This run uses the ASAP7 PDK with modified .lib files. The gates' delay, capacitance and power values were changed, so the results differ from those of the original ASAP7. The other PDK files (.lef, .gds, wire RC) are unchanged.

===== src/rtl/turn_scheduler_if.sv =====
// Handshake bundle between the dice source, the turn scheduler and the per-player movement controllers.
interface turn_scheduler_if #(
  parameter int NUM_PLAYERS = 2,
  parameter int PW          = (NUM_PLAYERS > 1) ? $clog2(NUM_PLAYERS) : 1
);
  logic                   roll_valid;
  logic [2:0]             roll_value;
  logic                   roll_ready;
  logic                   roll_error;
  logic                   new_game;
  logic [NUM_PLAYERS-1:0] move_start;
  logic [9:0]             target_x;
  logic [NUM_PLAYERS-1:0] move_done;
  logic [PW-1:0]          active_player;
  logic                   timeout_err;
  logic                   game_over;
  logic [PW-1:0]          winner;

  modport master (
    output roll_valid, roll_value, new_game, move_done,
    input  roll_ready, roll_error, move_start, target_x, active_player,
           timeout_err, game_over, winner
  );

  modport slave (
    input  roll_valid, roll_value, new_game, move_done,
    output roll_ready, roll_error, move_start, target_x, active_player,
           timeout_err, game_over, winner
  );
endinterface


===== src/rtl/turn_scheduler.sv =====
// Turn sequencer: turns a roll into a clamped target, launches the active player's move,
// waits for done (or timeout), commits the position, rotates the turn and detects the winner.
module turn_scheduler #(
  parameter int NUM_PLAYERS    = 2,
  parameter int NUM_TILES      = 11,
  parameter int MAX_ROLL       = 6,
  parameter int TIMEOUT_CYCLES = 1_000_000
) (
  input logic             clk,
  input logic             reset,
  turn_scheduler_if.slave bus
);
  localparam int PW = (NUM_PLAYERS > 1) ? $clog2(NUM_PLAYERS) : 1;
  localparam int TW = $clog2(NUM_TILES);
  localparam int CW = $clog2(TIMEOUT_CYCLES + 1);
  localparam logic [TW-1:0] FLAG = TW'(NUM_TILES - 1);
  localparam logic [2:0]    MAXR = 3'(MAX_ROLL);

  typedef enum logic [1:0] {WAIT_ROLL, LAUNCH, MOVING, GAME_OVER} state_t;

  state_t                 state, state_nx;
  logic [TW-1:0]          pos [NUM_PLAYERS];
  logic [TW-1:0]          target;
  logic [PW-1:0]          active;
  logic [PW-1:0]          win;
  logic [CW-1:0]          cnt;
  logic [NUM_PLAYERS-1:0] start_q;
  logic                   err_q;
  logic                   tmo_q;

  logic                   accept;
  logic                   legal;
  logic                   done_act;
  logic                   tmo_hit;
  logic                   turn_end;
  logic                   restart;
  logic [TW+2:0]          sum;
  logic [TW-1:0]          clamped;

  always_ff @(posedge clk or posedge reset) begin
    if (reset) state <= WAIT_ROLL;
    else       state <= state_nx;
  end

  always_comb begin
    accept   = 1'b0;
    legal    = 1'b0;
    done_act = 1'b0;
    tmo_hit  = 1'b0;
    turn_end = 1'b0;
    restart  = 1'b0;
    state_nx = state;
    sum      = (TW+3)'(pos[active]) + (TW+3)'(bus.roll_value);
    clamped  = (sum >= (TW+3)'(NUM_TILES - 1)) ? FLAG : sum[TW-1:0];

    accept   = (state == WAIT_ROLL) && bus.roll_valid;
    legal    = (bus.roll_value != 3'd0) && (bus.roll_value <= MAXR);
    done_act = bus.move_done[active];
    tmo_hit  = (state == MOVING) && (cnt == CW'(TIMEOUT_CYCLES - 1));
    // Done is honoured already in LAUNCH for zero-latency controllers.
    turn_end = ((state == LAUNCH) || (state == MOVING)) && (done_act || tmo_hit);
    restart  = (state == GAME_OVER) && bus.new_game;

    case (state)
      WAIT_ROLL: if (accept && legal) state_nx = LAUNCH;
      LAUNCH,
      MOVING: begin
        if (turn_end)             state_nx = (target == FLAG) ? GAME_OVER : WAIT_ROLL;
        else if (state == LAUNCH) state_nx = MOVING;
      end
      GAME_OVER: if (restart) state_nx = WAIT_ROLL;
      default:   state_nx = WAIT_ROLL;
    endcase
  end

  always_ff @(posedge clk or posedge reset) begin
    if (reset) begin
      for (int i = 0; i < NUM_PLAYERS; i++) pos[i] <= '0;
      target  <= '0;
      active  <= '0;
      win     <= '0;
      cnt     <= '0;
      start_q <= '0;
      err_q   <= 1'b0;
      tmo_q   <= 1'b0;
    end else begin
      err_q   <= accept && !legal;
      start_q <= (accept && legal) ? (NUM_PLAYERS'(1) << active) : '0;
      // A done in the same cycle as the timeout wins, so no error pulse then.
      tmo_q   <= turn_end && !done_act;

      if (accept && legal) target <= clamped;

      if (state == LAUNCH)      cnt <= '0;
      else if (state == MOVING) cnt <= cnt + CW'(1);

      if (turn_end) begin
        pos[active] <= target;
        if (target == FLAG)                      win    <= active;
        else if (active == PW'(NUM_PLAYERS - 1)) active <= '0;
        else                                     active <= active + PW'(1);
      end

      if (restart) begin
        for (int i = 0; i < NUM_PLAYERS; i++) pos[i] <= '0;
        active <= '0;
        win    <= '0;
      end
    end
  end

  assign bus.roll_ready    = (state == WAIT_ROLL);
  assign bus.roll_error    = err_q;
  assign bus.move_start    = start_q;
  assign bus.target_x      = 10'(target);
  assign bus.active_player = active;
  assign bus.timeout_err   = tmo_q;
  assign bus.game_over     = (state == GAME_OVER);
  assign bus.winner        = win;
endmodule


===== src/flat_wrapper.sv =====
// flat-port wrapper written by rule: the top's interface ports become plain ports
module turn_scheduler_flat 
#(
  parameter int NUM_PLAYERS    = 2,
  parameter int NUM_TILES      = 11,
  parameter int MAX_ROLL       = 6,
  parameter int TIMEOUT_CYCLES = 1_000_000
)
  (clk, reset, bus_roll_valid, bus_roll_value, bus_new_game, bus_move_done, bus_roll_ready, bus_roll_error, bus_move_start, bus_target_x, bus_active_player, bus_timeout_err, bus_game_over, bus_winner);
  turn_scheduler_if #(.NUM_PLAYERS(NUM_PLAYERS)) bus_i ();
  input logic clk;
  input logic reset;
  input wire logic [$bits(bus_i.roll_valid)-1:0] bus_roll_valid;
  input wire logic [$bits(bus_i.roll_value)-1:0] bus_roll_value;
  input wire logic [$bits(bus_i.new_game)-1:0] bus_new_game;
  input wire logic [$bits(bus_i.move_done)-1:0] bus_move_done;
  output wire logic [$bits(bus_i.roll_ready)-1:0] bus_roll_ready;
  output wire logic [$bits(bus_i.roll_error)-1:0] bus_roll_error;
  output wire logic [$bits(bus_i.move_start)-1:0] bus_move_start;
  output wire logic [$bits(bus_i.target_x)-1:0] bus_target_x;
  output wire logic [$bits(bus_i.active_player)-1:0] bus_active_player;
  output wire logic [$bits(bus_i.timeout_err)-1:0] bus_timeout_err;
  output wire logic [$bits(bus_i.game_over)-1:0] bus_game_over;
  output wire logic [$bits(bus_i.winner)-1:0] bus_winner;
  assign bus_i.roll_valid = bus_roll_valid;
  assign bus_i.roll_value = bus_roll_value;
  assign bus_i.new_game = bus_new_game;
  assign bus_i.move_done = bus_move_done;
  assign bus_roll_ready = bus_i.roll_ready;
  assign bus_roll_error = bus_i.roll_error;
  assign bus_move_start = bus_i.move_start;
  assign bus_target_x = bus_i.target_x;
  assign bus_active_player = bus_i.active_player;
  assign bus_timeout_err = bus_i.timeout_err;
  assign bus_game_over = bus_i.game_over;
  assign bus_winner = bus_i.winner;
  turn_scheduler #(.NUM_PLAYERS(NUM_PLAYERS), .NUM_TILES(NUM_TILES), .MAX_ROLL(MAX_ROLL), .TIMEOUT_CYCLES(TIMEOUT_CYCLES)) u_core (.clk(clk), .reset(reset), .bus(bus_i));
endmodule

===== config.mk =====
export PLATFORM = asap7
export DESIGN_NAME = turn_scheduler_flat
export DESIGN_NICKNAME = d
export VERILOG_FILES = /design/src/rtl/turn_scheduler_if.sv /design/src/rtl/turn_scheduler.sv /design/src/flat_wrapper.sv
export SDC_FILE = /design/constraint.sdc
export NUM_CORES = 1
export LEC_CHECK = 0
export ABC_CLOCK_PERIOD_IN_PS = 332
export BC_NLDM_LIB_FILES = /design/modified/asap7sc7p5t_AO_RVT_FF_nldm_211120.lib /design/modified/asap7sc7p5t_INVBUF_RVT_FF_nldm_220122.lib /design/modified/asap7sc7p5t_OA_RVT_FF_nldm_211120.lib /design/modified/asap7sc7p5t_SIMPLE_RVT_FF_nldm_211120.lib /design/modified/asap7sc7p5t_SEQ_RVT_FF_nldm_220123.lib
export BUFFER_PORTS_ARGS = -buffer_cell BUFx2_ASAP7_75t_R
export CORE_UTILIZATION = 59
export CORNER = BC
export DETAILED_ROUTE_END_ITERATION = 7
export PLACE_DENSITY = 0.81
export SLEW_MARGIN = 20
export SYNTH_ARGS = -nofsm -noshare
export SYNTH_HDL_FRONTEND = slang
export SYNTH_SLANG_ARGS = --single-unit

===== constraint.sdc =====
# times in ps, capacitances in fF
create_clock -name clk -period 332 [get_ports clk]
set_input_delay 16.6 -clock clk [delete_from_list [all_inputs] [get_ports clk]]
set_output_delay 16.6 -clock clk [all_outputs]
set_load 10 [all_outputs]

===== asap7_excerpts/config.mk =====
# Excerpt of asap7/config.mk
# A value set with ?= is a default, which the design's own settings replace.
export DONT_USE_CELLS          = *x1p*_ASAP7* *xp*_ASAP7*
export DONT_USE_CELLS          += SDF* ICG*
export PLACE_DENSITY ?= 0.60
export MIN_ROUTING_LAYER       ?= M2
export MIN_CLK_ROUTING_LAYER   ?= M4
export MAX_ROUTING_LAYER       ?= M7

===== asap7_excerpts/tech.lef =====
# Excerpt of asap7/lef/asap7_tech_1x_201209.lef
LAYER M1
  TYPE ROUTING ;
  DIRECTION VERTICAL ;
  PITCH 0.036 ;
  WIDTH 0.018 ;
END M1
LAYER M2
  TYPE ROUTING ;
  DIRECTION HORIZONTAL ;
  WIDTH 0.018 ;
  PITCH 0.045 0.036 ;
END M2
LAYER M3
  TYPE ROUTING ;
  DIRECTION VERTICAL ;
  PITCH 0.036 ;
  WIDTH 0.018 ;
END M3
LAYER M4
  TYPE ROUTING ;
  DIRECTION HORIZONTAL ;
  PITCH 0.048 ;
  WIDTH 0.024 ;
END M4
LAYER M5
  TYPE ROUTING ;
  DIRECTION VERTICAL ;
  PITCH 0.048 ;
  WIDTH 0.024 ;
END M5
LAYER M6
  TYPE ROUTING ;
  DIRECTION HORIZONTAL ;
  PITCH 0.064 ;
  WIDTH 0.032 ;
END M6
LAYER M7
  TYPE ROUTING ;
  DIRECTION VERTICAL ;
  PITCH 0.064 ;
  WIDTH 0.032 ;
  TYPE ROUTING ;
  DIRECTION VERTICAL ;
END M7
# Excerpt of asap7/lef/asap7sc7p5t_28_R_1x_220121a.lef
SITE asap7sc7p5t
  CLASS CORE ;
  SIZE 0.054 BY 0.270 ;
END asap7sc7p5t

===== asap7_excerpts/setRC.tcl =====
# Excerpt of asap7/setRC.tcl
# Resistance in kohm and capacitance in fF, per um of wire. Final timing uses extracted values instead.
set_layer_rc -layer M2 -resistance 4.62311E-02 -capacitance 1.84542E-01
set_layer_rc -layer M3 -resistance 3.63251E-02 -capacitance 1.53955E-01
set_layer_rc -layer M4 -resistance 2.03083E-02 -capacitance 1.89434E-01
set_layer_rc -layer M5 -resistance 1.93005E-02 -capacitance 1.71593E-01
set_layer_rc -layer M6 -resistance 1.18619E-02 -capacitance 1.76146E-01
set_layer_rc -layer M7 -resistance 1.25311E-02 -capacitance 1.47030E-01
set_wire_rc -signal -resistance 3.23151E-02 -capacitance 1.73323E-01
set_wire_rc -clock -resistance 5.13971E-02 -capacitance 1.44549E-01

===== asap7_excerpts/modified/cells.lib =====
/* modified .lib (not the original values) */
/* Excerpt of the modified library that the flow read. Cells: for some kinds of gate, the type with
   the most instances after synthesis of the first run. It also covers part of the worst setup path
   after layout of the first run. Some of that path's arcs have their delay table, with only the
   index points near the path's slews and loads. Where several tables fit an arc's edges, the
   slowest sets its delay; tables that set no delay on this path are left out. The other tables are
   samples, cut to their first index points. All files have the units and conditions of the first.
   Everything else is left out. */
/* /design/modified/asap7sc7p5t_AO_RVT_FF_nldm_211120.lib (modified) */
library (asap7sc7p5t_AO_RVT_FF_nldm_211120) {
  delay_model : table_lookup;
  capacitive_load_unit (1,ff);
  leakage_power_unit : "1pW";
  time_unit : "1ps";
  voltage_unit : "1V";
  nom_voltage : 0.77;
  lu_table_template (delay_template_7x7_x1) {
    variable_1 : input_net_transition;
    variable_2 : total_output_net_capacitance;
  }
  cell (AO21x1_ASAP7_75t_R) {
    area : 0.08748;
    leakage_power () {
      value : 100.879;
    }
    pin (Y) {
      direction : output;
      function : "(A1 * A2) + (B)";
      max_capacitance : 46.08;
    }
    pin (A1) {
      direction : input;
      capacitance : 0.626208;
    }
    pin (A2) {
      direction : input;
      capacitance : 0.640515;
    }
    pin (B) {
      direction : input;
      capacitance : 0.640808;
    }
  }
  cell (AO32x2_ASAP7_75t_R) {
    area : 0.13122;
    pin (Y) {
      direction : output;
      function : "(A1 * A2 * A3) + (B1 * B2)";
      max_capacitance : 92.16;
      timing () {
        related_pin : "B1";
        timing_sense : positive_unate;
        timing_type : combinational;
        when : "(A1 * A2 * !A3 * B2)";
        cell_rise (delay_template_7x7_x1) {
          index_1 ("20, 40, 80");
          index_2 ("1.44, 2.88");
          values ( \
            "25.3464, 28.4376", \
            "30.4069, 33.5523", \
            "37.3266, 40.5936" \
          );
        }
      }
    }
    pin (A1) {
      direction : input;
      capacitance : 0.567541;
    }
    pin (A2) {
      direction : input;
      capacitance : 0.474239;
    }
    pin (A3) {
      direction : input;
      capacitance : 0.522387;
    }
    pin (B1) {
      direction : input;
      capacitance : 0.492233;
    }
    pin (B2) {
      direction : input;
      capacitance : 0.448067;
    }
  }
}
/* /design/modified/asap7sc7p5t_INVBUF_RVT_FF_nldm_220122.lib (modified) */
library (asap7sc7p5t_INVBUF_RVT_FF_nldm_211120) {
  lu_table_template (delay_template_7x7_x1) {
    variable_1 : input_net_transition;
    variable_2 : total_output_net_capacitance;
  }
  power_lut_template (power_template_7x7_x1) {
    variable_1 : input_transition_time;
    variable_2 : total_output_net_capacitance;
  }
  cell (BUFx2_ASAP7_75t_R) {
    area : 0.0729;
    leakage_power () {
      value : 132.207;
    }
    pin (Y) {
      direction : output;
      function : "A";
      max_capacitance : 92.16;
      timing () {
        related_pin : "A";
        timing_sense : positive_unate;
        timing_type : combinational;
        cell_rise (delay_template_7x7_x1) {
          index_1 ("5, 10, 20");
          index_2 ("1.44, 2.88");
          values ( \
            "13.7313, 16.206", \
            "15.3813, 17.8496", \
            "18.3052, 20.7582" \
          );
        }
      }
    }
    pin (A) {
      direction : input;
      capacitance : 0.507797;
    }
  }
  cell (INVx1_ASAP7_75t_R) {
    area : 0.04374;
    leakage_power () {
      value : 68.494;
    }
    pin (Y) {
      direction : output;
      function : "!A";
      max_capacitance : 46.08;
      timing () {
        related_pin : "A";
        timing_sense : negative_unate;
        timing_type : combinational;
        cell_rise (delay_template_7x7_x1) {
          index_1 ("5, 10");
          index_2 ("0.72, 1.44");
          values ( \
            "7.36173, 10.1609", \
            "9.45669, 12.5445" \
          );
        }
      }
      internal_power () {
        related_pin : "A";
        rise_power (power_template_7x7_x1) {
          index_1 ("5, 10, 20");
          index_2 ("0.72, 1.44");
          values ( \
            "0.135819, 0.139881", \
            "0.130771, 0.133215", \
            "0.132534, 0.133489" \
          );
        }
      }
    }
    pin (A) {
      direction : input;
      capacitance : 0.834134;
    }
  }
}
/* /design/modified/asap7sc7p5t_OA_RVT_FF_nldm_211120.lib (modified) */
library (asap7sc7p5t_OA_RVT_FF_nldm_211120) {
  lu_table_template (delay_template_7x7_x1) {
    variable_1 : input_net_transition;
    variable_2 : total_output_net_capacitance;
  }
  power_lut_template (power_template_7x7_x1) {
    variable_1 : input_transition_time;
    variable_2 : total_output_net_capacitance;
  }
  cell (OA211x2_ASAP7_75t_R) {
    area : 0.11664;
    leakage_power () {
      value : 124.153;
    }
    pin (Y) {
      direction : output;
      function : "(A1 * B * C) + (A2 * B * C)";
      max_capacitance : 92.16;
      internal_power () {
        related_pin : "C";
        when : "(!A1 * A2 * B)";
        rise_power (power_template_7x7_x1) {
          index_1 ("5, 10");
          index_2 ("1.44, 2.88");
          values ( \
            "0.333782, 0.342508", \
            "0.330687, 0.339117" \
          );
        }
      }
    }
    pin (A1) {
      direction : input;
      capacitance : 0.487049;
    }
    pin (A2) {
      direction : input;
      capacitance : 0.513377;
    }
    pin (B) {
      direction : input;
      capacitance : 0.393315;
    }
    pin (C) {
      direction : input;
      capacitance : 0.402535;
    }
  }
  cell (OAI21x1_ASAP7_75t_R) {
    area : 0.11664;
    pin (Y) {
      direction : output;
      function : "(!A1 * !A2) + (!B)";
      max_capacitance : 46.08;
      timing () {
        related_pin : "B";
        timing_sense : negative_unate;
        timing_type : combinational;
        when : "(!A1 * A2)";
        cell_rise (delay_template_7x7_x1) {
          index_1 ("10, 20");
          index_2 ("0.72, 1.44, 2.88");
          values ( \
            "6.23199, 7.6437, 9.98132", \
            "8.10995, 10.0301, 13.0843" \
          );
        }
      }
    }
    pin (A1) {
      direction : input;
      capacitance : 1.11529;
    }
    pin (A2) {
      direction : input;
      capacitance : 0.971028;
    }
    pin (B) {
      direction : input;
      capacitance : 1.241;
    }
  }
}
/* /design/modified/asap7sc7p5t_SIMPLE_RVT_FF_nldm_211120.lib (modified) */
library (asap7sc7p5t_SIMPLE_RVT_FF_nldm_250407) {
  lu_table_template (delay_template_7x7) {
    variable_1 : input_net_transition;
    variable_2 : total_output_net_capacitance;
  }
  cell (AND2x2_ASAP7_75t_R) {
    area : 0.08748;
    cell_leakage_power : 90.4756;
    leakage_power () {
      value : 90.4756;
    }
    pin (Y) {
      direction : output;
      function : "(A * B)";
      max_capacitance : 92.16;
      timing () {
        related_pin : "A";
        timing_sense : positive_unate;
        timing_type : combinational;
        cell_rise (delay_template_7x7) {
          index_1 ("5, 10, 20");
          index_2 ("1.44, 2.88");
          values ( \
            "18.3248, 21.4625", \
            "19.5479, 22.6826", \
            "21.7308, 24.8821" \
          );
        }
      }
    }
    pin (A) {
      direction : input;
      capacitance : 0.492008;
    }
    pin (B) {
      direction : input;
      capacitance : 0.502;
    }
  }
  cell (MAJx2_ASAP7_75t_R) {
    area : 0.13122;
    cell_leakage_power : 226.375;
    leakage_power () {
      value : 226.375;
    }
    pin (Y) {
      direction : output;
      function : "(A * B) + (A * C) + (B * C)";
      max_capacitance : 92.16;
      timing () {
        related_pin : "A";
        timing_sense : positive_unate;
        timing_type : combinational;
        cell_rise (delay_template_7x7) {
          index_1 ("5, 10, 20");
          index_2 ("1.44, 2.88");
          values ( \
            "19.76, 22.8172", \
            "21.4774, 24.5298", \
            "24.8746, 27.918" \
          );
        }
      }
    }
    pin (A) {
      direction : input;
      capacitance : 0.66669;
    }
    pin (B) {
      direction : input;
      capacitance : 1.26321;
    }
    pin (C) {
      direction : input;
      capacitance : 1.08783;
    }
  }
  cell (NAND2x1_ASAP7_75t_R) {
    area : 0.08748;
    cell_leakage_power : 77.4042;
    leakage_power () {
      value : 77.4042;
    }
    pin (Y) {
      direction : output;
      function : "(!A) + (!B)";
      max_capacitance : 46.08;
      timing () {
        related_pin : "A";
        timing_sense : negative_unate;
        timing_type : combinational;
        cell_rise (delay_template_7x7) {
          index_1 ("5, 10, 20");
          index_2 ("0.72, 1.44");
          values ( \
            "13.1058, 16.4897", \
            "15.8758, 19.2799", \
            "20.7774, 24.8276" \
          );
        }
      }
    }
    pin (A) {
      direction : input;
      capacitance : 1.01424;
    }
    pin (B) {
      direction : input;
      capacitance : 1.01572;
    }
  }
  cell (NOR2x1_ASAP7_75t_R) {
    area : 0.08748;
    cell_leakage_power : 92.2045;
    leakage_power () {
      value : 92.2045;
    }
    pin (Y) {
      direction : output;
      function : "(!A * !B)";
      max_capacitance : 46.08;
      timing () {
        related_pin : "A";
        timing_sense : negative_unate;
        timing_type : combinational;
        cell_rise (delay_template_7x7) {
          index_1 ("5, 10");
          index_2 ("0.72, 1.44, 2.88");
          values ( \
            "8.23732, 10.5307, 15.0163", \
            "9.71692, 12.0835, 16.5916" \
          );
        }
      }
    }
    pin (A) {
      direction : input;
      capacitance : 1.13302;
    }
    pin (B) {
      direction : input;
      capacitance : 1.14836;
    }
  }
  cell (OR3x1_ASAP7_75t_R) {
    area : 0.08748;
    cell_leakage_power : 111.394;
    leakage_power () {
      value : 111.394;
    }
    pin (Y) {
      direction : output;
      function : "(A) + (B) + (C)";
      max_capacitance : 46.08;
    }
    pin (A) {
      direction : input;
      capacitance : 0.790971;
    }
    pin (B) {
      direction : input;
      capacitance : 0.741956;
    }
    pin (C) {
      direction : input;
      capacitance : 0.781984;
    }
  }
  cell (OR5x1_ASAP7_75t_R) {
    area : 0.11664;
    pin (Y) {
      direction : output;
      function : "(A) + (B) + (C) + (D) + (E)";
      max_capacitance : 46.08;
      timing () {
        related_pin : "E";
        timing_sense : positive_unate;
        timing_type : combinational;
        cell_fall (delay_template_7x7) {
          index_1 ("20, 40");
          index_2 ("0.72, 1.44, 2.88");
          values ( \
            "33.7983, 36.968, 42.1233", \
            "36.176, 39.3605, 44.5211" \
          );
        }
      }
    }
    pin (A) {
      direction : input;
      capacitance : 0.686481;
    }
    pin (B) {
      direction : input;
      capacitance : 0.632198;
    }
    pin (C) {
      direction : input;
      capacitance : 0.629774;
    }
    pin (D) {
      direction : input;
      capacitance : 0.630265;
    }
    pin (E) {
      direction : input;
      capacitance : 0.679595;
    }
  }
  cell (OR5x2_ASAP7_75t_R) {
    area : 0.13122;
    pin (Y) {
      direction : output;
      function : "(A) + (B) + (C) + (D) + (E)";
      max_capacitance : 92.16;
      timing () {
        related_pin : "D";
        timing_sense : positive_unate;
        timing_type : combinational;
        cell_fall (delay_template_7x7) {
          index_1 ("10, 20, 40, 80");
          index_2 ("2.88, 5.76, 11.52");
          values ( \
            "42.8022, 48.5231, 57.7645", \
            "44.4456, 50.171, 59.4132", \
            "47.3673, 53.0912, 62.3379", \
            "51.8557, 57.7138, 67.0697" \
          );
        }
      }
    }
    pin (A) {
      direction : input;
      capacitance : 0.686388;
    }
    pin (B) {
      direction : input;
      capacitance : 0.632277;
    }
    pin (C) {
      direction : input;
      capacitance : 0.62987;
    }
    pin (D) {
      direction : input;
      capacitance : 0.62972;
    }
    pin (E) {
      direction : input;
      capacitance : 0.680508;
    }
  }
  cell (TIEHIx1_ASAP7_75t_R) {
    area : 0.04374;
    cell_leakage_power : 1.19349;
    leakage_power () {
      value : 1.19349;
    }
    pin (H) {
      direction : output;
      function : "1";
    }
  }
  cell (XNOR2x2_ASAP7_75t_R) {
    area : 0.16038;
    cell_leakage_power : 297.924;
    leakage_power () {
      value : 297.924;
    }
    pin (Y) {
      direction : output;
      function : "(A * B) + (!A * !B)";
      max_capacitance : 92.16;
      timing () {
        related_pin : "A";
        timing_sense : non_unate;
        timing_type : combinational;
        cell_rise (delay_template_7x7) {
          index_1 ("5, 10");
          index_2 ("1.44, 2.88");
          values ( \
            "22.8088, 25.303", \
            "24.0798, 26.5799" \
          );
        }
      }
    }
    pin (A) {
      direction : input;
      capacitance : 1.00648;
    }
    pin (B) {
      direction : input;
      capacitance : 0.943336;
    }
  }
}
/* /design/modified/asap7sc7p5t_SEQ_RVT_FF_nldm_220123.lib (modified) */
library (asap7sc7p5t_SEQ_RVT_FF_nldm_220123) {
  lu_table_template (delay_template_7x7) {
    variable_1 : input_net_transition;
    variable_2 : total_output_net_capacitance;
  }
  power_lut_template (passive_power_template_7x1) {
    variable_1 : input_transition_time;
  }
  cell (DFFASRHQNx1_ASAP7_75t_R) {
    area : 0.37908;
    leakage_power () {
      value : 354.648;
    }
    pin (QN) {
      direction : output;
      function : "IQN";
      max_capacitance : 46.08;
      timing () {
        related_pin : "CLK";
        timing_sense : non_unate;
        timing_type : rising_edge;
        cell_fall (delay_template_7x7) {
          index_1 ("20, 40");
          index_2 ("1.44, 2.88, 5.76, 11.52");
          values ( \
            "55.9674, 63.8739, 75.9125, 95.3281", \
            "61.1509, 69.0459, 81.0943, 100.522" \
          );
        }
      }
    }
    pin (CLK) {
      direction : input;
      capacitance : 0.52831;
      internal_power () {
        when : "(!D * !RESETN * !SETN * !QN)";
        rise_power (passive_power_template_7x1) {
          index_1 ("5, 10, 20");
          values ( \
            "0.30105, 0.296694, 0.292475" \
          );
        }
      }
    }
    pin (D) {
      direction : input;
      capacitance : 0.6546;
    }
    pin (RESETN) {
      direction : input;
      capacitance : 0.843054;
    }
    pin (SETN) {
      direction : input;
      capacitance : 1.22268;
    }
    ff (IQN,IQNN) {
      clear : "!SETN";
      clocked_on : "CLK";
      next_state : "!D";
      preset : "!RESETN";
    }
  }
}

(results with the modified .lib)
* After elaboration in Yosys (flattened, before gate mapping) *
Cells that the tools add are included.

word-level totals
  word-level logic and storage cells = 78
  output and inout bits = 18
  input port bits = 9
  register bits after elaboration = 40

operators by class
  muxes and demuxes = 27
  order comparisons = 5
  eq/ne operators = 9
  shift operators = 1
  add/sub/neg operators = 3
  reductions and logical operators = 22
  bitwise gates (word level) = 1

operator list
  cell                                                               number
  two-way mux 20 bit                                                 2
  adder 20 x 1 -> 20 bit, second input constant                      1
  == test 20 bit, second input constant                              1
  two-way mux 4 bit                                                  5
  two-way mux 8 bit                                                  2
  two-way mux 2 bit                                                  6
  logical AND 1 bit                                                  9
  two-way mux 1 bit                                                  9
  bitwise mux 8 bit                                                  1
  greater-or-equal comparator 7 x 4 -> 1 bit, second input constant  1
  inequality test 2 x 1 -> 1 bit, second input constant              3
  case mux 2 bit (3 select lines)                                    1
  nonzero test 2 bit                                                 3
  adder 4 x 3 -> 5 bit                                               1
  demux 4 bit (select 1 bit)                                         1
  == test 2 bit, second input constant                               2
  == test 4 bit, second input constant                               1
  AND reduction 2 bit                                                2
  <= comparator 3 bit, second input constant                         1
  inequality test 3 x 1 -> 1 bit, second input constant              1
  AND reduction 3 bit                                                1
  nonzero test 3 bit                                                 1
  == test 2 x 1 -> 1 bit, second input constant                      1
  greater-or-equal comparator 2 bit, second input constant           1
  9 further kinds                                                    11

* Longest topological paths before layout *
Gate-level depths: netlist of the first run.

  depth in word-level cells = 8
  mapped depth = 10
  mapped depth without buffers = 9

* Worst setup path after synthesis of the first run *
No wires, ideal clock.

  path kind = register -> register
  start = reg u_core.active, in the netlist u_core.bus.active_player
  end = reg u_core.target[0]
  path slack = 27.6 ps
  path buffers = 0
  setup time = 18.7 ps
  stages on the path, launching flop included = 10
  data arrival time = 285.7 ps
  data required time = 313.3 ps
  period minus slack after synthesis = 304.4 ps
  cell sequence = DFFASRHQNx1 INVx2 AOI211x1 INVx1 FAx1 XNOR2x2 XNOR2x2 OR3x1 OAI21x1 AO22x1

between the ends
  longest elaborated chain between the ends = 7

ends and longest elaborated chain
  item                                                       RTL line               text
  start, declared                                            turn_scheduler.sv:24   logic [PW-1:0] active;
  start signal, assigned                                     turn_scheduler.sv:101  else active <= active + PW'(1);
  NOT 1 -> 2 bit (implied by the code) (*)                   turn_scheduler.sv:53   sum = (TW+3)'(pos[active]) + (TW+3)'(bus.roll_value);
  two-way mux 4 bit (implied by the code) (*) (3 in series)  turn_scheduler.sv:53
  adder 4 x 3 -> 5 bit (*)                                   turn_scheduler.sv:53
  greater-or-equal comparator 7 x 4 -> 1 bit                 turn_scheduler.sv:54   clamped = (sum >= (TW+3)'(NUM_TILES - 1)) ? FLAG : sum[TW-1:0];
  two-way mux 4 bit (*)                                      turn_scheduler.sv:54
  end signal, assigned                                       turn_scheduler.sv:92   if (accept && legal) target <= clamped;
  end, declared                                              turn_scheduler.sv:23   logic [TW-1:0] target;

Every way passes the cells marked *; elsewhere a longest branch is shown, timed or not. The select of a mux whose other input is x is not followed.
A chain may end at the register's enable or synchronous reset.

* Worst setup path in the final report of the first run *
  start = reg u_core.cnt[2]
  end = reg u_core.cnt[18]

between the ends
  longest elaborated chain between the ends = 3

ends and longest elaborated chain
  item                    RTL line              text
  start, declared         turn_scheduler.sv:26  logic [CW-1:0] cnt;
  start signal, assigned  turn_scheduler.sv:95  else if (state == MOVING) cnt <= cnt + CW'(1);
  adder 20 x 1 -> 20 bit  turn_scheduler.sv:95
  two-way mux 20 bit      turn_scheduler.sv:95
  two-way mux 20 bit      turn_scheduler.sv:94  if (state == LAUNCH) cnt <= '0;

No other way between the ends. The select of a mux whose other input is x is not followed.

* Cells and area after synthesis of the first run, for the excerpt's cell types *
instances and area
  cell                           number  area of all instances (um2)
  INVx1                          48      2.100
  DFFASRHQNx1                    40      15.163
  OR3x1                          19      1.662
  NAND2x1                        18      1.575
  OA211x2                        15      1.750
  OAI21x1                        14      1.633
  AND2x2                         13      1.137
  AO21x1                         13      1.137
  BUFx2                          13      0.948
  NOR2x1                         7       0.612
  XNOR2x2                        6       0.962
  OR5x1                          5       0.583
  MAJx2                          3       0.394
  AO32x2                         1       0.131
  OR5x2                          1       0.131
  TIEHIx1                        1       0.044
  types not in the excerpt (20)  56      6.167
  total                          273     36.129

* Worst setup path after layout of the first run, arc by arc *
Extracted parasitics: loads include the wires, and delays are computed at the effective capacitance, not at the whole load.

start of the path
  path kind = register -> register
  launch clock arrival = 42.2 ps

arcs
  cell         arc      transitions  input wire delay (ps)  input transition (ps)  fanout  load capacitance (fF)  arc delay (ps)  arrival at the output (ps)
  DFFASRHQNx1  CLK->QN  rise->fall   0.0                    31.4                   5       4.64                   73.9            116.1
  OR4x2        C->Y     fall->fall   0.5                    46.8                   8       7.03                   48.2            164.8
  OR4x2        C->Y     fall->fall   0.6                    28.0                   6       5.25                   42.5            207.9
  OR5x2        D->Y     fall->fall   0.6                    23.1                   6       5.32                   49.4            257.9
  OR5x1        E->Y     fall->fall   0.3                    25.8                   1       1.31                   37.0            295.3
  OAI21x1      B->Y     fall->rise   0.1                    15.1                   1       0.61                   6.9             302.3
  AO32x2       B1->Y    rise->rise   0.0                    20.4                   1       0.80                   24.1            326.4

end of the path
  data arrival time = 326.5 ps
  data required time = 359.6 ps
  path slack = 33.1 ps

(results with the modified .lib)
==> impl_metrics.py, run 1 <==
metrics = {
    "status": {
        "status": "finished clean",
    },
    "yosys": {
        "ys_seq_area_frac": 0.4197,
        "netlist_area_um2": 36.13,
        "avgSynthCellArea_um2": 0.1323,
        "netlist_instances": 273,
        "yosysTopAreaCell": "DFFASRHQNx1",
        "synth_cell_type_count": 36,
        "synth.ff_latch_count": 40,
        "ys_warn_count": 1,
        "synth_area_leaders": "DFFASRHQNx1 42%, INVx1 5.8%, OA211x2 4.8%",
        "synth.top_cell.area_share": 0.4197,
    },
    "layout": {
        "nNetsFinal": 347,
        "drive_gt1_frac": 0.2840,
        "diodes": 0,
        "area_delta_synth_final_pct": 14.21,
        "final_cell_mix": "48 x INVx1, 40 x DFFASRHQNx1, 40 x TIEHIx1",
        "fin_area_um2": 41.26,
        "final_common_cell": "INVx1",
        "instances_no_fill": 394,
        "fin_util": 0.7019,
    },
    "critical_path": {
        "crit_arrival_ps": 327,
        "endpoint_kind": "flop",
        "crit_fanout": 8,
        "path_class": "flop to flop",
        "critPathSlowestCell": "DFFASRHQNx1",
        "worst_path_most_repeated_cell": "OR4x2",
        "cpPeakStageDelay_ps": 74,
        "worst_setup_path_start_kind": "flop",
        "worstPathRequired_ps": 360,
        "crit_path_cell_trace": "OR4x2, OR4x2, OR5x2, OR5x1, OAI21x1, AO32x2",
    },
    "power_and_ir_drop": {
        "clockPowerShare": 0.130,
        "p_int_uw": 559.1,
        "max-vdd-ir-drop_mv": 7.074,
        "switching_share": 0.4428,
        "cellPowerDensity_mw_per_mm2": 24320,
        "p_leak_nw": 30.48,
        "sequentialPowerShare": 0.230,
        "pwr-share-comb": 0.640,
        "p_switching_uw": 444.3,
        "total_power_mw": 1.003,
    },
    "routing": {
        "highest_layer": "M5",
        "wl_per_cell_um": 1.584,
        "drc": 0,
        "wl_m4_um": 70,
        "vias": 2623,
        "antenna_left": 0,
        "wl_m2_um": 240,
        "wl_um": 624,
        "dr.pass1.iters": 4,
        "m3_length_um": 295,
        "drt_iter0_drc": 90,
        "viasPerCell": 6.657,
    },
    "sta": {
        "fmax_mhz": 3345,
        "fin_worst_skew_ps": 4.266,
        "whs_ps": 5.960,
        "rsz0062_at_grt": "no",
        "slew-limit-headroom": 0.6917,
        "min_period_ps": 298.9,
        "finalMaxSlewViolations": 0,
        "period_share": 0.9004,
        "worst_pin_slew_ps": 98.67,
        "finalHoldViolations": 0,
        "finalSetupViolCount": 0,
        "worst_slack_ps": 33.06,
        "fin_setup_tns_ps": 0,
    },
    "die": {
        "core_um2": 58.79,
        "ioPinCount": 27,
        "initial_core_util": 0.6146,
        "die_h_um": 9.825,
        "rows": 28,
        "die-area_um2": 96.53,
        "die_x_um": 9.825,
    },
    "global_routing": {
        "grt_overflow": 0,
        "grt_pass1_wl_um": 1041,
        "grt_use_total": 0.08141,
        "grt_pass1_vias": 2362,
        "grt_max_degree": 41,
    },
    "place": {
        "place_congestion": 0.5320,
        "port_buffers": 20,
        "place_ws_ps": 41.32,
        "dp_cells": 384,
        "dp_hpwl_um": 461.8,
        "placed_area_um2": 40.26,
    },
    "clock_network": {
        "path_clk_slew_ps": 35,
        "cts_buffer_depth": 2,
        "root_buffer": "BUFx2",
        "h-tree-depth": 2,
        "cts_tree": "done",
        "cts-resized-gates": 0,
        "clock_latency_ps": 43,
        "clock-sinks": 40,
        "numCtsBuffers": 5,
    },
    "flow_run": {
        "cap_viol_max_count": 0,
    },
    "hold_path": {
        "worstHoldPathType": "primary input to flop",
    },
}
[path summary, 6_finish.rpt]
kind	from	endpoint	slack [ps]	depth (start not counted)
max	u_core.cnt[2]	u_core.cnt[18]	33	6
min	bus_move_done[0]	u_core.bus.timeout_err	6	4
max reg2reg	u_core.cnt[2]	u_core.cnt[18]	33	6
min reg2reg	u_core.cnt[4]	u_core.cnt[4]	60	2
max in group asynchronous	reset	u_core.cnt[13]	294	4
min in group asynchronous	reset	u_core.bus.move_start[0]	7	4
[per-layer routing]
layer / vias to the layer above / global-route usage
M1: 998 / -
M3: 192 / 0.1557
M2: 1416 / 0.2002
M5: 0 / 0.02125
M7: - / 0
M6: 0 / 0
M4: 17 / 0.02206
[worst max-delay path: cells and delay by family, from the launching register on]
family	cells	cell delay (ps)
DFF	1	74
AOI/OAI and AO/OA	2	31
and+or+nand+nor	4	177
[synth_stat cells (all sizes together)]
library cell	instances
AO22	3
AO21	13
AOI21	2
NOR2	7
OAI21	14
XNOR2	6
OA21	6
OR5	6
AND3	8
OR3	20
AND2	13
AO32	6
OR2	2
OA211	15
OAI22	1
FA	1
OR4	14
TIELO	1
TIEHI	1
OA22	1
DFFASRHQN	40
XOR2	1
INV	53
AOI211	1
NAND2	18
MAJ	3
BUF	17
[registers in the layout, indices dropped and copies added (netlist names)]
name	flops
u_core.bus.active_player	1
u_core.bus.winner	1
u_core.cnt	20
u_core.target	4
u_core.pos	8
u_core.state	2
u_core.bus.roll_error	1
u_core.bus.timeout_err	1
u_core.bus.move_start	2
[power groups by stage]
stage	clock network, mW	registers, mW	logic, mW
after detailed placement	0	0.234	0.640
after global routing	0.137	0.233	0.663
after CTS	0.132	0.230	0.641
after floorplan	0	0.226	0.596
final	0.131	0.230	0.642
after global placement	0	0.234	0.635
[cells by family (layout without fill, tap and decap cells)]
logic type	count (synthesis)	count (layout)	synth area share
flip-flops	40	40	0.4197
other	2	46	0.002421
AO/OA/AOI/OAI	62	62	0.1921
buffers and inverters	70	91	0.1126
adder cells (fa/ha/maj)	4	4	0.01655
XOR/XNOR	7	7	0.03107
AND/OR/NAND/NOR	88	88	0.2256
[layout make-up]
type | instances | area (µm²)
clock buffers | 6 | 0.6853
flip-flops and latches | 40 | 15.16
tie cells | 46 | 2.012
fillers | 305 | 17.53
multi-input cells | 161 | 16.81
well taps | 56 | 1.633
clock inverters | 2 | 0.1750
inverters | 53 | 2.479
repair buffers | 30 | 2.304
[repair_timing]
item / in CTS / in global routing
setup buffers: 0 / 0
hold buffers: 1 / 1
endpoints found under the hold margin: 34 / 1
Power figures use the tool's default switching activity.
==> run 2: changes to the inputs <==
Settings changed: CORE_MARGIN set to 1.5.
(results with the modified .lib)
==> run 2 against run 1 <==
Hold slack got worse by 4.7 ps. Sequential power about the same. Register-to-register slack about the same. Sequential cell count unchanged. First-iteration DRC count increased by 57%. Clock-buffer cell count unchanged. Clock power decreased by 30%. Critical path type unchanged. Largest power group unchanged.
==> impl_metrics.py, run 2 (synthesis gave the netlist of run 1 again) <==
metrics = {
    "status": {
        "status": "finished clean",
    },
    "critical_path": {
        "worstPathRequired_ps": 358,
        "worstReg2RegEnd": "u_core.cnt[18]",
        "worst_setup_path_start_kind": "flop",
        "reg2reg_slack_ps": 34,
        "path_class": "flop to flop",
        "critPathSlowestCell": "DFFASRHQNx1",
        "crit_arrival_ps": 324,
        "r2r-start": "u_core.cnt[2]",
        "endpoint_kind": "flop",
        "crit_path_cell_trace": "OR4x2, OR4x2, OR5x2, OR5x1, OAI21x1, AO32x2",
        "worst_path_most_repeated_cell": "OR4x2",
        "crit_family": "simple AND/OR/NAND/NOR gates",
        "timing.critical_path.buf_inv": 0,
        "crit_fanout": 8,
        "ff2ff_path_depth": 6,
        "cpPeakStageDelay_ps": 72,
    },
    "sta": {
        "worst_pin_slew_ps": 150.6,
        "finalHoldViolations": 0,
        "period_share": 0.8981,
        "fin_worst_skew_ps": 3.854,
        "finalMaxSlewViolations": 0,
        "finalSetupViolCount": 0,
        "slew-limit-headroom": 0.5294,
        "fmax_mhz": 3354,
        "min_period_ps": 298.2,
        "fin_setup_tns_ps": 0,
        "rsz0062_at_grt": "no",
    },
    "power_and_ir_drop": {
        "p_leak_nw": 29.76,
        "cellPowerDensity_mw_per_mm2": 23700,
        "total_power_uw": 966.6,
        "max-vdd-ir-drop_mv": 6.202,
    },
    "layout": {
        "diodes": 0,
        "area_delta_synth_final_pct": 12.87,
        "fin_util": 0.6937,
        "final_cell_mix": "48 x INVx1, 40 x DFFASRHQNx1, 40 x TIEHIx1",
        "fillers": 320,
        "largestRegisters": "u_core.cnt x20, u_core.pos x8, u_core.target x4",
        "nNetsFinal": 345,
        "drive_gt1_frac": 0.2776,
        "largest_register": "u_core.cnt",
        "fin_area_um2": 40.78,
        "final_common_cell": "INVx1",
        "largest_reg_flops": 20,
    },
    "routing": {
        "wl_m2_um": 222,
        "m3_length_um": 317,
        "drc": 0,
        "drt_iter0_drc": 141,
        "vias": 2624,
        "antenna_left": 0,
        "wl_per_cell_um": 1.624,
        "dr.pass1.iters": 4,
        "viasPerCell": 6.711,
        "wl_um": 635,
        "wl_m4_um": 77,
    },
    "clock_network": {
        "cts-resized-gates": 0,
        "cts_hold_buffers": 0,
        "path_clk_slew_ps": 28,
        "clock-sinks": 40,
        "clock_latency_ps": 42,
        "cts_setup_buffers": 0,
        "cts_tree": "done",
        "root_buffer": "BUFx2",
        "numCtsBuffers": 5,
        "h-tree-depth": 2,
        "cts_buffer_depth": 2,
    },
    "place": {
        "port_buffers": 20,
        "placed_area_um2": 40.26,
        "place_congestion": 0.5524,
        "dp_hpwl_um": 475.3,
    },
    "global_routing": {
        "grt_overflow": 0,
        "grt_use_total": 0.06911,
        "grt_pass1_wl_um": 1031,
        "grt_max_degree": 26,
        "grt_pass1_vias": 2281,
    },
    "die": {
        "die_h_um": 10.83,
        "ioPinCount": 27,
        "rows": 28,
        "die_x_um": 10.83,
        "core_um2": 58.79,
        "initial_core_util": 0.6146,
        "die-area_um2": 117.2,
    },
    "hold_path": {
        "worstHoldPathType": "primary input to async pin",
    },
    "flow_run": {
        "cap_viol_max_count": 0,
    },
}
## run 2: cell types whose count changed in the layout (fill, tap and decap cells not counted)
cell,change
BUFx16f,-1
BUFx2,-2
BUFx4,+1
INVx2,+1
INVx3,-1
INVx5,-1
## run 2: cell type report
| class | instances | area [µm²] | share of cell area |
|---|---|---|---|
| sequential | 40 | 15.16 | 0.3718 |
| clock inverter | 1 | 0.05832 | 0.001430 |
| inverter | 53 | 2.479 | 0.06078 |
| multi-input combinational | 161 | 16.81 | 0.4122 |
| tap | 56 | 1.633 | 0.04004 |
| tie | 46 | 2.012 | 0.04934 |
| timing repair buffer | 28 | 2.158 | 0.05291 |
| clock buffer | 6 | 0.4666 | 0.01144 |
## run 2: power by group
group,switching (mW),internal (mW)
clock,0.0576,0.0340
combinational,0.336,0.309
sequential,0.0415,0.188
## run 2: per-layer routing
layer / vias up / share of wire / global-route usage
M6: 0 / 0 / 0
M5: 0 / 0.028 / 0.02077
M1: 993 / - / -
M7: - / 0 / 0
M2: 1415 / 0.35 / 0.1600
M3: 196 / 0.50 / 0.1361
M4: 20 / 0.12 / 0.02043
## run 2: how the worst max path moves through the flow
stage,cells after the start,slack [ps],start,endpoint
2_1_floorplan,9,28,u_core.bus.active_player,u_core.target[0]
3_3_place_gp,9,46,u_core.bus.active_player,u_core.target[0]
3_5_place_dp,9,40,u_core.bus.active_player,u_core.target[0]
4_1_cts,9,36,u_core.bus.active_player,u_core.target[0]
5_1_grt,9,25,u_core.bus.active_player,u_core.target[0]
6_report,6,34,u_core.cnt[2],u_core.cnt[18]
## run 2: through the flow
step | setup slack (ps) | hold WS, ps | std cells
5_1_grt | 24.64 | 3.505 | 391
3_3_place_gp | 45.57 | 52.64 | 384
4_1_cts | 36.21 | 2.452 | 391
2_1_floorplan | 27.56 | 36.15 | 317
6_report | 33.84 | 1.303 | 391
3_5_place_dp | 40.36 | 52.49 | 384
==> run 3: changes to the inputs <==
Settings changed: ABC_CLOCK_PERIOD_IN_PS 332 to 315, PLACE_DENSITY 0.81 to 0.92.
Clock period 332 ps to 315 ps, I/O delays scaled along.
(results with the modified .lib)
==> run 3 against run 2 <==
Clock skew up 0.32 ps. Sequential cell count unchanged. Die area unchanged. Maximum frequency up 3.6%. Combinational power up 6.8%. Register-to-register slack worse by 7 ps. Clock-buffer cell count up 1. Via count about the same. Setup slack worse by 6.6 ps. Global-route usage up 0.27 points.
==> impl_metrics.py, run 3 (synthesis gave the netlist of run 1 again) <==
metrics = {
    "power_and_ir_drop": {
        "sequentialPowerShare": 0.226,
        "p_int_uw": 600.3,
        "p_leak_nw": 30.54,
        "cellPowerDensity_mw_per_mm2": 25850,
        "switching_share": 0.4373,
        "max-vdd-ir-drop_mv": 7.382,
        "clockPowerShare": 0.127,
        "pwr-share-comb": 0.647,
        "p_switching_uw": 466.5,
    },
    "layout": {
        "drive_gt1_frac": 0.2840,
        "largest_register": "u_core.cnt",
        "final_common_cell": "INVx1",
        "final_cell_mix": "48 x INVx1, 40 x DFFASRHQNx1, 40 x TIEHIx1",
        "largestRegisters": "u_core.cnt x20, u_core.pos x8, u_core.target x4",
        "fin_area_um2": 41.28,
        "diodes": 0,
        "area_delta_synth_final_pct": 14.25,
        "nNetsFinal": 347,
        "largest_reg_flops": 20,
        "fillers": 298,
        "fin_util": 0.7021,
    },
    "die": {
        "die_h_um": 10.83,
        "rows": 28,
        "die_x_um": 10.83,
        "die-area_um2": 117.2,
        "ioPinCount": 27,
        "core_um2": 58.79,
        "initial_core_util": 0.6146,
    },
    "critical_path": {
        "worstPathRequired_ps": 342,
        "crit_fanout": 8,
        "worstReg2RegEnd": "u_core.cnt[18]",
        "r2r-start": "u_core.cnt[3]",
        "worst_setup_path_start_kind": "flop",
        "reg2reg_slack_ps": 27,
        "crit_arrival_ps": 315,
        "path_class": "flop to flop",
        "endpoint_kind": "flop",
        "ff2ff_path_depth": 6,
    },
    "clock_network": {
        "clock-sinks": 40,
        "root_buffer": "BUFx2",
        "path_clk_slew_ps": 31,
        "cts_hold_buffers": 0,
        "clock_latency_ps": 43,
        "cts_buffer_depth": 2,
        "h-tree-depth": 2,
        "cts-resized-gates": 0,
        "numCtsBuffers": 5,
        "cts_tree": "done",
        "cts_setup_buffers": 0,
    },
    "sta": {
        "finalHoldViolations": 0,
        "min_period_ps": 287.8,
        "fmax_mhz": 3475,
        "fin_setup_tns_ps": 0,
        "finalSetupViolCount": 0,
        "finalMaxSlewViolations": 0,
        "worst_pin_slew_ps": 152.1,
        "whs_ps": 0.6125,
        "fin_worst_skew_ps": 4.173,
        "rsz0062_at_grt": "no",
        "period_share": 0.9135,
        "slew-limit-headroom": 0.5247,
    },
    "routing": {
        "wl_m2_um": 227,
        "wl_um": 655,
        "viasPerCell": 6.665,
        "dr.pass1.iters": 3,
        "drc": 0,
        "wl_per_cell_um": 1.662,
        "vias": 2626,
        "wl_m4_um": 76,
        "antenna_left": 0,
        "drt_iter0_drc": 47,
        "m3_length_um": 338,
        "highest_layer": "M5",
    },
    "place": {
        "placed_area_um2": 40.43,
        "dp_hpwl_um": 487,
        "place_congestion": 0.5372,
        "port_buffers": 20,
    },
    "global_routing": {
        "grt_pass1_vias": 2359,
        "grt_overflow": 0,
        "grt_pass1_wl_um": 1071,
        "grt_use_total": 0.07183,
        "grt_max_degree": 26,
    },
    "hold_path": {
        "worstHoldPathType": "primary input to async pin",
    },
    "flow_run": {
        "cap_viol_max_count": 0,
    },
    "status": {
        "status": "finished clean",
    },
}
## run 3: changes by cell type in the layout (fill, tap and decap cells not counted)
cell     previous run  this run
BUFx16f             0         1
BUFx3               8        10
## run 3: stage by stage
step,std cells,setup slack (ps),power [mW]
after floorplan,317,10.56,0.8665
after global placement,386,37.70,0.9215
after detailed placement,386,34.12,0.9287
after CTS,394,27.98,1.065
after global routing,394,22.46,1.098
final,394,27.24,1.067
## run 3: how the worst max path moves through the flow
| stage | from | endpoint | slack (ps) | depth (start not counted) |
|---|---|---|---|---|
| 5_1_grt | u_core.bus.active_player | u_core.target[0] | 22 | 9 |
| 6_report | u_core.cnt[3] | u_core.cnt[18] | 27 | 6 |
| 3_3_place_gp | u_core.cnt[3] | u_core.cnt[18] | 38 | 6 |
| 3_5_place_dp | u_core.cnt[3] | u_core.cnt[18] | 34 | 6 |
| 4_1_cts | u_core.cnt[3] | u_core.cnt[18] | 28 | 6 |
| 2_1_floorplan | u_core.bus.active_player | u_core.target[0] | 11 | 9 |
## run 3: final cells by class
cell class | instances | area, µm² | area share
sequential | 40 | 15.16 | 0.3674
clock inverter | 1 | 0.05832 | 0.001413
clock buffer | 7 | 0.7873 | 0.01907
inverter | 53 | 2.479 | 0.06005
tie | 46 | 2.012 | 0.04875
multi-input combinational | 161 | 16.81 | 0.4073
timing repair buffer | 30 | 2.333 | 0.05652
tap | 56 | 1.633 | 0.03956
## run 3: critical path, stage by stage, from the launching register on
cell and delay [ps]:
DFFASRHQNx1 66, OR4x2 46, OR4x2 42, OR5x2 49, OR5x1 37, OAI21x1 7, AO32x2 24
## run 3: metal layers
| metal | global-route usage | up-vias |
|---|---|---|
| M1 | - | 998 |
| M2 | 0.1595 | 1432 |
| M3 | 0.1491 | 174 |
| M4 | 0.02325 | 22 |
| M5 | 0.01676 | 0 |
| M6 | 0 | 0 |
| M7 | 0 | - |
## run 3: power groups by stage
stage               combinational (mW)  sequential [mW]  clock, mW
floorplan                        0.628            0.238          0
global placement                 0.678            0.244          0
detailed placement               0.684            0.244          0
CTS                              0.687            0.241      0.136
global route                     0.711            0.244      0.142
finish                           0.690            0.241      0.136
